==> src/rtl/mem_port_arbiter.sv <==
// mem_port_arbiter
// Shares one single-port memory between the IF fetch port and the MEM
// load/store port. Only one transaction is in flight at a time. Each
// transaction waits a fixed read latency, then the owner gets a one-cycle
// rvalid pulse together with registered read data.
//
// Ports
//   clk_i, rst_i                     clock, synchronous active-high reset
//   if_req_i/if_addr_i               fetch request (held until if_gnt_o)
//   if_gnt_o/if_rvalid_o/if_rdata_o  fetch grant, response pulse, data
//   ls_req_i/ls_we_i/ls_be_i/
//   ls_addr_i/ls_wdata_i             load/store request (held until ls_gnt_o)
//   ls_gnt_o/ls_rvalid_o/ls_rdata_o  load/store grant, completion, load data
//   mem_req_o/mem_we_o/mem_be_o/
//   mem_addr_o/mem_wdata_o           memory strobe, driven from the winner
//   mem_rdata_i                      memory read data, valid Lat cycles after mem_req_o
//   stall_if_o/stall_ls_o            freeze the requesting pipeline stage
//   busy_o                           a transaction is in WAIT or RESP
//
// Build option: define MEM_ARB_STARVE_GUARD_EN to add the fetch starvation
// guard. After StarveMax lost contentions, fetch wins the next one.
module mem_port_arbiter #(
  parameter int Width     = 32,
  parameter int AddrW     = 13,
  parameter int Lat       = 2,
  parameter int StarveMax = 4
) (
  input  logic             clk_i,
  input  logic             rst_i,
  input  logic             if_req_i,
  input  logic [AddrW-1:0] if_addr_i,
  output logic             if_gnt_o,
  output logic             if_rvalid_o,
  output logic [Width-1:0] if_rdata_o,
  input  logic             ls_req_i,
  input  logic             ls_we_i,
  input  logic [3:0]       ls_be_i,
  input  logic [AddrW-1:0] ls_addr_i,
  input  logic [Width-1:0] ls_wdata_i,
  output logic             ls_gnt_o,
  output logic             ls_rvalid_o,
  output logic [Width-1:0] ls_rdata_o,
  output logic             mem_req_o,
  output logic             mem_we_o,
  output logic [3:0]       mem_be_o,
  output logic [AddrW-1:0] mem_addr_o,
  output logic [Width-1:0] mem_wdata_o,
  input  logic [Width-1:0] mem_rdata_i,
  output logic             stall_if_o,
  output logic             stall_ls_o,
  output logic             busy_o
);
  localparam int CntW = $clog2(Lat + 1);

  typedef enum logic [1:0] {IDLE, WAIT, RESP} state_e;

  state_e           state_q, state_d;
  logic [CntW-1:0]  cnt_q, cnt_d;
  logic             owner_q, owner_d;   // 0 = IF, 1 = LS
  logic             we_q, we_d;
  logic [Width-1:0] if_rdata_q, if_rdata_d;
  logic [Width-1:0] ls_rdata_q, ls_rdata_d;
  logic             arb_en, gnt_if, gnt_ls, force_if;

  // Arbitration runs in IDLE and RESP. A reset cycle never grants, because
  // that transaction would be dropped anyway.
  assign arb_en = ~rst_i & ((state_q == IDLE) | (state_q == RESP));
  // LS normally wins because it holds the older instruction.
  assign gnt_ls = arb_en & ls_req_i & ~(force_if & if_req_i);
  assign gnt_if = arb_en & if_req_i & ~gnt_ls;

`ifdef MEM_ARB_STARVE_GUARD_EN
  localparam int StW = $clog2(StarveMax + 1);
  logic [StW-1:0] starve_q, starve_d;

  assign force_if = (starve_q >= StW'(StarveMax));

  // Counts contentions that fetch lost. It saturates at the threshold and
  // clears on any fetch grant.
  always_comb begin
    starve_d = starve_q;
    if (gnt_if)
      starve_d = '0;
    else if (gnt_ls && if_req_i && (starve_q < StW'(StarveMax)))
      starve_d = starve_q + StW'(1);
  end

  always_ff @(posedge clk_i) begin
    if (rst_i) starve_q <= '0;
    else       starve_q <= starve_d;
  end
`else
  assign force_if = 1'b0;
`endif

  always_comb begin
    state_d    = state_q;
    cnt_d      = cnt_q;
    owner_d    = owner_q;
    we_d       = we_q;
    if_rdata_d = if_rdata_q;
    ls_rdata_d = ls_rdata_q;
    case (state_q)
      IDLE, RESP: begin
        if (gnt_if | gnt_ls) begin
          owner_d = gnt_ls;
          we_d    = gnt_ls & ls_we_i;
          cnt_d   = CntW'(1);
          state_d = WAIT;
        end else begin
          state_d = IDLE;
        end
      end
      WAIT: begin
        if (cnt_q == CntW'(Lat)) begin
          state_d = RESP;
          if (owner_q) ls_rdata_d = we_q ? '0 : mem_rdata_i;
          else         if_rdata_d = mem_rdata_i;
        end else begin
          cnt_d = cnt_q + CntW'(1);
        end
      end
      default: state_d = IDLE;
    endcase
  end

  always_ff @(posedge clk_i) begin
    if (rst_i) begin
      state_q    <= IDLE;
      cnt_q      <= '0;
      owner_q    <= 1'b0;
      we_q       <= 1'b0;
      if_rdata_q <= '0;
      ls_rdata_q <= '0;
    end else begin
      state_q    <= state_d;
      cnt_q      <= cnt_d;
      owner_q    <= owner_d;
      we_q       <= we_d;
      if_rdata_q <= if_rdata_d;
      ls_rdata_q <= ls_rdata_d;
    end
  end

  assign if_gnt_o    = gnt_if;
  assign ls_gnt_o    = gnt_ls;
  assign mem_req_o   = gnt_if | gnt_ls;
  assign mem_we_o    = gnt_ls & ls_we_i;
  // Fetch is always a full-word read.
  assign mem_be_o    = gnt_ls ? ls_be_i   : (gnt_if ? 4'hF : 4'h0);
  assign mem_addr_o  = gnt_ls ? ls_addr_i : (gnt_if ? if_addr_i : '0);
  assign mem_wdata_o = gnt_ls ? ls_wdata_i : '0;

  assign if_rvalid_o = (state_q == RESP) & ~owner_q;
  assign ls_rvalid_o = (state_q == RESP) &  owner_q;
  assign if_rdata_o  = if_rdata_q;
  assign ls_rdata_o  = ls_rdata_q;

  assign stall_if_o  = (if_req_i & ~gnt_if) | (~owner_q & (state_q == WAIT));
  assign stall_ls_o  = (ls_req_i & ~gnt_ls) | ( owner_q & (state_q == WAIT));
  assign busy_o      = (state_q != IDLE);
endmodule

==> config.mk <==
export PLATFORM = asap7
export DESIGN_NAME = mem_port_arbiter
export DESIGN_NICKNAME = d
export VERILOG_FILES = /design/src/rtl/mem_port_arbiter.sv
export SDC_FILE = /design/constraint.sdc
export NUM_CORES = 1
export LEC_CHECK = 0
export ABC_AREA = 1
export BUFFER_PORTS_ARGS = -buffer_cell BUFx2_ASAP7_75t_R
export CAP_MARGIN = 0
export CORE_AREA = 1.2 1.2 15.7 15.9
export CORNER = TC
export DETAILED_ROUTE_END_ITERATION = 7
export DIE_AREA = 0 0 16.9 17.1
export SLEW_MARGIN = 20
export SYNTH_ARGS = -nofsm -noshare
export SYNTH_HDL_FRONTEND = slang
export SYNTH_SLANG_ARGS = --single-unit
==> constraint.sdc <==
# times in ps, capacitances in fF
create_clock -name clk_i -period 250 [get_ports clk_i]
set_input_delay 12.5 -clock clk_i [delete_from_list [all_inputs] [get_ports clk_i]]
set_output_delay 12.5 -clock clk_i [all_outputs]
set_load 2 [all_outputs]
**Yosys cells after proc, flatten, opt, wreduce, memory -nomap -nowiden**

Index checks and enable logic that the tools add are counted.

- Bits in registers: 70
- Output and inout port bits: 122
- Bits of input ports: 99
- Word-level logic and storage cells: 52

- Add/subtract/negate cells: 1
- Equal/unequal tests: 6
- Multiplexer cells: 12
- Reductions and logical operators: 8
- Bitwise logic cells: 19

Operator list:

| cell | number |
|---|---|
| two-way mux 32 bit | 2 |
| two-way mux 13 bit | 2 |
| AND 1 bit | 11 |
| AND reduction 3 bit | 3 |
| two-way mux 4 bit | 2 |
| one-hot mux 2 bit (2 select lines) | 2 |
| two-way mux 2 bit | 3 |
| != test 2 bit (second input constant) | 3 |
| == test 2 bit (second input constant) | 2 |
| NOT 1 bit | 4 |
| bitwise OR 1 bit | 4 |
| nonzero test 2 bit | 2 |
| adder 2 x 1 -> 2 bit (second input constant) | 1 |
| == test 2 x 1 -> 1 bit (second input constant) | 1 |
| logical NOT 2 bit | 1 |
| AND reduction 2 bit | 1 |
| OR reduction 2 bit | 1 |
| two-way mux 1 bit | 1 |

**Longest topological paths before layout**

Gate-level depths: netlist of run 1.

- Depth in word-level cells: 9
- Gate-level depth with buffers: 8
- Mapped depth without buffers: 6

**Worst setup path after synthesis of run 1**

No wires, ideal clock.

- Path type: flip-flop to flip-flop
- From: register cnt_q[0]
- To: register if_rdata_q[22] (netlist: if_rdata_o[22])
- Buffers on the path: 2
- Cell stages (with the launch flop): 8
- Setup slack: 26.0 ps
- Data required time: 228.5 ps
- Data arrival time: 202.5 ps
- Library setup time: 21.5 ps
- Clock period less this slack: 224.0 ps
- Cell sequence: DFFHQNx1 -> INVx2 -> NOR2x2 -> INVx1 -> BUFx3 -> BUFx2 -> OAI21x1 -> AOI21x1

- Longest elaborated chain between the ends: 2

RTL lines:

| item | line | RTL |
|---|---|---|
| start: declaration | 58 | `logic [CntW-1:0] cnt_q, cnt_d;` |
| start signal: assignment | 137 | `cnt_q <= cnt_d;` |
| == test 2 bit | 115 | `if (cnt_q == CntW'(Lat)) begin` |
| AND reduction 3 bit (no source line) | - |  |
| end signal: assignment | 140 | `if_rdata_q <= if_rdata_d;` |
| end: declaration | 61 | `logic [Width-1:0] if_rdata_q, if_rdata_d;` |

No other way between the ends.
A chain may end at the register's enable or synchronous reset.

**Final worst setup path of run 1**

- From: register state_q[0]
- To: output mem_wdata_o[11]

- Longest elaborated chain between the ends: 5
- Elaborated cells on any way between the ends: 6
- Classes of those cells: eq/ne: 1; mux: 1; bitwise: 3; reduce/logical: 1

RTL lines:

| item | line | RTL |
|---|---|---|
| start: declaration | 57 | `state_e state_q, state_d;` |
| start signal: assignment | 136 | `state_q <= state_d;` |
| == test 2 bit or logical NOT 2 bit (tied branches) | 67 | `assign arb_en = ~rst_i & ((state_q == IDLE) \| (state_q == RESP));` |
| bitwise OR 1 bit * | 67 |  |
| AND 1 bit * | 67 |  |
| AND 1 bit * | 69 | `assign gnt_ls = arb_en & ls_req_i & ~(force_if & if_req_i);` |
| two-way mux 32 bit * | 152 | `assign mem_wdata_o = gnt_ls ? ls_wdata_i : '0;` |
| end: declaration | 47 | `output logic [Width-1:0] mem_wdata_o,` |

Mark *: on every way between the ends. The rest lies on a longest branch, timed or not.

==> metrics.txt, run 1 <==
Wirelength per Cell 1.96 um; vias in the first global route 5490; FF+latch count, synth 70; final std cell area, no fill 95.2 um2; grt ovf 0; Crit Path Class register to output port; Worst Path Buf+Inv 4; PnR Total Power 930 uW; Slowest-stage cell, CP DFFHQNx1; Worst path top cell family by delay buffers and inverters; Rows 53; DR vias 5575; crit share post-route 114%; drt drc 0; Worst Hold Class input port to register; die height 17.1 um; share of layout cells above drive strength 1 47.7%; synthesized cell area 65.8 um2; Period minus WS final 285 ps; max_cap viols 0; Global Route Usage Sum 7.74%; Slew HR 47.8%; Placement Cell Area 84.3 um2; CTS buffer count 9; share of the yosys chip area belonging to registers 31.0%; Slew Viols, Final 0; CTS sink count 70; Top FF cell, synth DFFHQNx1; Worst Max-Slew Pin Slew 167 ps; failing checks negative setup slack; Setup WS pre-CTS 16.2 ps; width of the chip 16.9 um; Synth Net Count 627; port bufs 220; final core occ 46.2%; clk slew on worst S/H paths 25 ps; starting density of the core 31.9%; Critical Path, Cell by Cell BUFx3, INVx3, NOR2x2, BUFx6f, AND3x1, BUFx2; setup slack after layout -35.0 ps; Yosys cell types 20; status complete, but fails checks; Routability Congestion 0.565; nets 922; Iteration-0 DRC Markers 69; H-tree depth 3; Fillers 1020; detailed placer's ending HPWL 1.32 mm; via/cell ratio 5.97; worst path required time 238 ps; Syn Inst Count 528; Core Box Area 206 um2; Fmax achieved 3510 MHz; Clk Latency, worst-skew pair 64 ps; synthesis warning total 1; First-pass DRT Iterations 4; final WL 1.83 mm; final setup violation count 53; Root Buffer BUFx4; Ports 221; first-pass GRT wire length 2.86 mm; Post-DRT Antenna Nets 0; CTS max path bufs 2; crit path max fanout 33; worst hold slack 3.19 ps; Stages on worst setup path 6; die area 289 um2; Hold Fails Final Rpt 0; asr flop ratio synth 0%; Setup crit end kind output port; WHS Path Cells 3; Antenna Cells 0; Arrival @ worst endpoint 272 ps; Final Skew 3.95 ps; P_leak 93.2 nW; largest net degree at the start of global routing 67; reg2reg path depth 5; CP startpoint kind register; RSZ-0062 raised after global routing yes; CTS tree built; peak supply drop 3000 uV; Largest stage delay, worst path 66 ps; syn avg cell area 0.125 um2; pwr/cell area 9770 nW/um2; synthesis-to-layout area growth 44.6%
## flip-flops by register name (all words and copies together) (netlist names)
name and flops:
we_q 1, if_rdata_o 32, ls_rdata_o 32, cnt_q 2, owner_q 1, state_q 2
## final timing paths
| path | end | startpoint | slack [ps] |
|---|---|---|---|
| min | ls_rdata_o[17] | rst_i | 3 |
| max | mem_wdata_o[11] | state_q[0] | -35 |
| max reg2reg | if_rdata_o[1] | cnt_q[0] | 15 |
| min reg2reg | cnt_q[0] | cnt_q[0] | 56 |
## repair_timing
item | CTS | global route
resized for setup | 30 | 5
endpoints found under the hold margin | 69 | 1
pin swaps | 2 | 3
setup buffers | 13 | 1
setup endpoints to repair | 54 | 90
hold buffers | 72 | 1
cloned | 4 | 0
## routing by layer
| layer | up-vias | share of wire [%] | wire [um] | track usage (%) |
|---|---|---|---|---|
| M1 | 2294 | - | - | - |
| M6 | 0 | 0 | 0 | 0 |
| M5 | 0 | 4.0 | 73 | 2.67 |
| M2 | 2845 | 37 | 671 | 15.8 |
| M7 | - | 0 | 0 | 0 |
| M3 | 347 | 44 | 810 | 14.1 |
| M4 | 89 | 15 | 277 | 5.63 |
## cell usage in the layout, fill, tap and decap left out, drive strengths merged
| cell type | instances |
|---|---|
| DFFHQN | 70 |
| NAND3 | 64 |
| AND2 | 32 |
| BUF | 347 |
| INV | 92 |
| NOR2 | 8 |
| AND3 | 36 |
| NOR3 | 2 |
| NAND2 | 22 |
| AOI21 | 68 |
| OAI21 | 80 |
| AO21 | 7 |
## cell families after synthesis
family | synth area share (%)
AOI/OAI and AO/OA | 27.1
and+or+nand+nor | 29.5
buffers and inverters | 12.4
DFF | 31.0
## tightest hold or removal path: cells and delay by family
| family | cells | cell delay, ps |
|---|---|---|
| AO/OA/AOI/OAI | 1 | 17 |
| buffers and inverters | 2 | 50 |
## per-stage QoR
step | setup TNS [ps] | instances
floorplan | 0 | 528
global placement | 0 | 828
detailed placement | 0 | 828
CTS | -1512 | 933
global route | -1966 | 934
finish | -1450 | 934
## layout make-up
cell class                 count  area (um2)  share of cell area [%]
clock buffer                  14        2.87                    3.02
clock inverter                 2       0.190                   0.199
inverter                      90        4.10                    4.30
multi-input combinational    319        37.7                    39.6
sequential                    70        20.4                    21.4
tap                          106        3.09                    3.25
timing repair buffer         333        26.9                    28.2
## where the power goes
group          switching (mW)  internal (mW)  leakage (nW)
Combinational           0.120         0.0949          73.4
Clock                   0.134          0.244          4.48
Sequential            0.00215          0.334          15.3
## Yosys cell counts, types with 3 or more instances
library cell  count  area share [%]
INVx1            85             5.6
OAI21x1          80              14
DFFHQNx1         70              31
AOI21x1          68              12
NAND3x1          64              16
AND3x1           36             4.8
AND2x2           32             4.3
BUFx2            32             3.5
NAND2x1          21             2.8
BUFx3            14             1.9
AO21x1            7            0.93
NOR2x1            5            0.66
INVx2             3            0.27
NOR2x2            3            0.66
No activity file was read; power rests on OpenSTA's default activity.
==> run 2, diff against run 1 <==
Settings changed: CORE_AREA 1.2 1.2 15.7 15.9 to 1.2 1.2 17.4 14.4, DIE_AREA 0 0 16.9 17.1 to 0 0 18.6 15.6.
==> metrics.txt, run 2 (synthesized netlist as in run 1, its figures left out) <==
status complete, but fails checks; failing checks negative setup slack; port bufs 220 (unchanged); width of the chip 18.6 um (+10%); starting density of the core 31.5% (-0.45 points); detailed placer's ending HPWL 1.30 mm (-2.2%); Antenna Cells 0 (unchanged); Arrival @ worst endpoint 265 ps (-8 ps); CTS sink count 70 (unchanged); Crit. Startpoint state_q[0]; Worst Max-Slew Pin Slew 212 ps (+45.0 ps); setup slack after layout -27.1 ps (+7.89 ps); first-pass GRT wire length 2.79 mm (-2.3%); P_leak 93.2 nW (about the same); most frequent cells in the layout 257 x BUFx2, 83 x INVx1, 80 x OAI21x1; sw frac 29.5% (+1.9 points); via/cell ratio 6.13 (+2.8%); Setup WS pre-CTS 19.7 ps (+3.51 ps); flip-flop and latch area 20.4 um2 (unchanged); CTS tree built; Routability Congestion 0.548 (-3.0%); final setup violation count 71 (+34%); share of layout cells above drive strength 1 48.4% (+0.73 points); most used cell, CP NAND2x1; worst path required time 238 ps (about the same); DR vias 5693 (+2.1%); most common cell after layout, fill and taps aside BUFx2; area of the multi-input gates 37.7 um2 (unchanged); Fmax achieved 3610 MHz (+2.8%); worst reg2reg setup slack -7 ps (-23 ps); Core Box Area 209 um2 (+1.4%); drt drc 0 (unchanged); Largest stage delay, worst path 68 ps (+2 ps); Global Route Usage Sum 7.43% (-0.31 points); crit path max fanout 5 (-85%); H-tree depth 3 (unchanged); crit share post-route 111% (-3.2 points); Final Skew 3.76 ps (-0.191 ps); nets 926 (+0.43%); Critical Path, Cell by Cell NAND2x1, NOR2x2, BUFx6f, NAND2x1, OAI21x1, BUFx2; final WL 1.82 mm (-0.71%); Iteration-0 DRC Markers 53 (-23%); largest net degree at the start of global routing 67 (unchanged); internal power 587 uW (-13%); die area 290 um2 (+0.40%); Wirelength per Cell 1.96 um (about the same); Post-DRT Antenna Nets 0 (unchanged); max_cap viols 0 (unchanged); Slew Viols, Final 0 (unchanged); Crit Path Class register to output port; Clk Latency, worst-skew pair 64 ps (about the same); Slowest-stage cell, CP DFFHQNx1; Hold Fails Final Rpt 0 (unchanged); CP startpoint kind register; Rows 48 (-9.4%); reg2reg start state_q[0]; clk slew on worst S/H paths 23 ps (-2 ps); final core occ 45.3% (-0.88 points); Period minus WS final 277 ps (-7.89 ps); First-pass DRT Iterations 3 (-1); Setup crit end kind output port; CTS buffer count 9 (unchanged); RSZ-0062 raised after global routing yes; reg2reg path depth 8 (+3); Root Buffer BUFx4; synthesis-to-layout area growth 43.9%; Fillers 1077 (+5.6%); die height 15.6 um (-8.8%); Combinational Power Share 26.9% (+3.8 points); Switching Power 246 uW (-4.4%); Worst Setup EP mem_addr_o[5]; CTS max path bufs 2 (unchanged); vias in the first global route 5352 (-2.5%); peak supply drop 3650 uV (+22%); Worst Hold Class input port to register; pwr/cell area 8790 nW/um2 (-10%); Ports 221 (unchanged); clock group share of total power 32.7% (-8.0 points); grt ovf 0 (unchanged); reg-to-reg endpoint ls_rdata_o[21]; Slew HR 33.7% (-14 points); Sequential Power Share 40.4% (+4.3 points)
[run 2: cell count changes in the layout (fill, tap and decap cells not counted), moves of 2 or more]
cell | previous run | this run
BUFx3 | 30 | 61
BUFx2 | 282 | 257
NAND2x1 | 20 | 17
BUFx4 | 11 | 9
NAND2x2 | 2 | 5
BUFx24 | 6 | 2
BUFx12f | 1 | 3
[run 2: area by class of cell]
| cell class | instances | share of cell area, % |
|---|---|---|
| clock inverter | 1 | 0.0769 |
| multi-input combinational | 319 | 39.8 |
| tap | 96 | 2.95 |
| inverter | 90 | 4.32 |
| timing repair buffer | 337 | 29.2 |
| clock buffer | 15 | 2.09 |
| sequential | 70 | 21.5 |
[run 2: worst min-delay path by stage]
| stage | startpoint | end | slack, ps | depth (start not counted) |
|---|---|---|---|---|
| after floorplan | mem_rdata_i[10] | if_rdata_o[10] | 24 | 2 |
| after global placement | ls_we_i | we_q | 44 | 3 |
| after detailed placement | ls_we_i | we_q | 45 | 3 |
| after CTS | ls_req_i | cnt_q[0] | 0.8 | 5 |
| after global routing | ls_req_i | cnt_q[0] | 4 | 5 |
| final | ls_req_i | cnt_q[0] | 4 | 5 |
[run 2: timing repair]
item                                   4_1_cts  5_1_grt
setup buffers                                8       10
hold buffers                                71        0
endpoints found under the hold margin       67        0
gates cloned                                 2        4
setup endpoints to repair                   54       90
resized for setup                           49       27
pin swaps                                   27        6
[run 2: metal layers]
| layer | GRT usage [%] | up-vias | part of all wire, % | wire length, um |
|---|---|---|---|---|
| M5 | 2.65 | 0 | 6.0 | 109 |
| M1 | - | 2302 | - | - |
| M7 | 0 | - | 0 | 0 |
| M2 | 16.3 | 2900 | 38 | 691 |
| M4 | 4.85 | 110 | 14 | 247 |
| M6 | 0 | 0 | 0 | 0 |
| M3 | 12.9 | 381 | 42 | 770 |
[run 2: power by group through the flow]
| stage | Sequential [mW] | Combinational (mW) | Clock (mW) |
|---|---|---|---|
| 2_1_floorplan | 0.351 | 0.120 | 0 |
| 3_3_place_gp | 0.351 | 0.181 | 0 |
| 3_5_place_dp | 0.351 | 0.180 | 0 |
| 4_1_cts | 0.336 | 0.211 | 0.278 |
| 5_1_grt | 0.336 | 0.234 | 0.286 |
| 6_report | 0.336 | 0.224 | 0.272 |
[run 2: worst max-delay path: cells and delay by family (launching register included)]
kind	cells	cell delay, ps
flip-flops	1	68
AO/OA/AOI/OAI	1	12
AND/OR/NAND/NOR	3	69
buffers and inverters	2	50
[run 2: per-stage QoR]
stage | TNS (ps) | total power, mW | std cells | hold slack [ps] | instance area [um2]
after CTS | -598 | 0.825 | 915 | 0.779 | 92.7
final | -873 | 0.833 | 928 | 3.70 | 94.7
after floorplan | 0 | 0.471 | 528 | 24.4 | 65.8
after global routing | -1635 | 0.857 | 928 | 4.34 | 94.7
after detailed placement | 0 | 0.531 | 819 | 44.9 | 83.5
after global placement | 0 | 0.531 | 819 | 44.4 | 83.5
==> run 3, diff against run 2 <==
Settings changed: CTS_CLUSTER_DIAMETER set to 5.
Clock period 250 ps to 237 ps, I/O delays scaled along.
==> metrics.txt, run 3 (synthesized netlist as in run 1, its figures left out) <==
die area 290 um2 (unchanged); grt ovf 0 (unchanged); crit share post-route 115%; setup slack after layout -36.6 ps (-9.53 ps); Routability Congestion 0.542 (-1.1%); Final Skew 3.05 ps (-0.701 ps); Setup WS pre-CTS 12.8 ps (-6.90 ps); Clk Latency, worst-skew pair 64 ps (about the same); Antenna Cells 0 (unchanged); share of layout cells above drive strength 1 48.9% (+0.47 points); RSZ-0062 raised after global routing yes; crit path max fanout 7 (+2); setup_tns -1600 ps (-727 ps); most common cell after layout, fill and taps aside BUFx2; Fmax achieved 3650 MHz; most used cell, CP BUFx3; clk slew on worst S/H paths 27 ps (+3 ps); Worst path top cell family by delay buffers and inverters; die height 15.6 um (unchanged); CTS tree built; Setup crit end kind output port; detailed placer's ending HPWL 1.29 mm (-0.22%); H-tree depth 3 (unchanged); peak supply drop 4340 uV (+19%); width of the chip 18.6 um (unchanged); Slew Viols, Final 0 (unchanged); first-pass GRT wire length 2.77 mm (-0.72%); pwr/cell area 8810 nW/um2 (+0.19%); Hold Fails Final Rpt 0 (unchanged); failing checks negative setup slack; CTS max path bufs 2 (unchanged); DR vias 5572 (-2.1%); Post-DRT Antenna Nets 0 (unchanged); Arrival @ worst endpoint 262 ps (-3 ps); final setup violation count 54 (-24%); largest net degree at the start of global routing 67 (unchanged); via/cell ratio 6.06 (-1.3%); M2 wire length 659 um (-4.6%); most frequent cells in the layout 274 x BUFx2, 82 x INVx1, 80 x OAI21x1; Slowest-stage cell, CP DFFHQNx1; M3 WL 754 um (-2.1%); drt drc 0 (unchanged); Worst Max-Slew Pin Slew 192 ps (-20.5 ps); Core Box Area 209 um2 (unchanged); First-pass DRT Iterations 3 (unchanged); CP startpoint kind register; worst path required time 225 ps (-12 ps); max_cap viols 0 (unchanged); starting density of the core 31.5% (unchanged); Wirelength per Cell 1.92 um (-2.0%); Iteration-0 DRC Markers 113 (+110%); status complete, but fails checks; Worst Path Buf+Inv 4 (+2); Root Buffer BUFx4; port bufs 220 (unchanged); Slew HR 40.1% (+6.4 points); synthesis-to-layout area growth 42.8%; CTS sink count 70 (unchanged); Crit Path Class register to output port; Ports 221 (unchanged); Global Route Usage Sum 7.39% (-0.042 points); Largest stage delay, worst path 56 ps (-11 ps); final WL 1.77 mm (-2.9%); nets 918 (-0.86%); CTS buffer count 9 (unchanged); Worst Hold Class input port to register; Rows 48 (unchanged); vias in the first global route 5362 (+0.19%); Critical Path, Cell by Cell BUFx3, INVx3, NOR2x2, AND3x4, BUFx6f, AO21x1, BUFx3; Detail Route M4 WL 253 um (+2.4%); P_leak 92.0 nW (-1.3%); Period minus WS final 274 ps
run 3: cell types whose count changed in the layout (fill, tap and decap cells not counted), moves of 2 or more:
cell     change
BUFx3       -24
BUFx2       +17
NAND2x1      -7
NAND2x2      +7
BUFx6f       -4
BUFx12f      -3
INVx5        +3
INVx3        +2
run 3: power by group:
group          switching [mW]  internal, mW  total, mW
clock network           0.145        0.0994      0.244
logic                   0.127         0.102      0.229
registers             0.00295         0.352      0.355
total                   0.274         0.554      0.828
run 3: what timing repair did:
action                                  CTS  global route
resized for setup                        35            17
endpoints found under the setup margin   55            59
hold endpoints to repair                 69             0
gates cloned                              3             0
hold buffers                             72             0
pin swaps                                 3             3
setup buffers                             6             6
run 3: area by class of cell:
| class | count | area, um2 |
|---|---|---|
| fill | 1100 | 115 |
| multi-input combinational | 319 | 38.2 |
| timing repair buffer | 329 | 26.8 |
| sequential | 70 | 20.4 |
| inverter | 90 | 4.13 |
| tap | 96 | 2.80 |
| clock buffer | 10 | 1.12 |
| clock inverter | 6 | 0.539 |
run 3: through the flow:
| stage | utilization [%] | instances | hold WS [ps] | power [mW] | area, um2 |
|---|---|---|---|---|---|
| after global placement | 40.3 | 819 | 34.6 | 0.565 | 84.3 |
| after CTS | 44.5 | 916 | 2.86 | 0.830 | 93.1 |
| final | 44.9 | 920 | 6.42 | 0.828 | 94.0 |
| after floorplan | - | 528 | 23.7 | 0.496 | 65.8 |
| after global routing | 44.9 | 920 | 3.05 | 0.854 | 94.0 |
| after detailed placement | 40.3 | 819 | 34.8 | 0.564 | 84.3 |
run 3: path summary, 6_finish.rpt:
kind	startpoint	endpoint	slack (ps)	cells past startpoint
worst max-delay path	state_q[0]	mem_be_o[0]	-37	7
worst min register to register	if_rdata_o[9]	if_rdata_o[9]	62	3
worst max register to register	state_q[1]	if_rdata_o[16]	13	6
worst min-delay path	mem_rdata_i[23]	if_rdata_o[23]	6	5
run 3: worst min-delay path: cells and delay by family:
| kind | cells | cell delay, ps |
|---|---|---|
| buf+inv | 3 | 52 |
| simple gates | 1 | 15 |
| compound gates | 1 | 10 |
run 3: metal layers:
metal  up-vias  part of all wire, %  GRT usage [%]
M4         114                   14           5.03
M3         357                   43           13.2
M6           0                    0              0
M5           0                  5.7           2.47
M7           -                    0              0
M1        2286                    -              -
M2        2815                   37           15.8
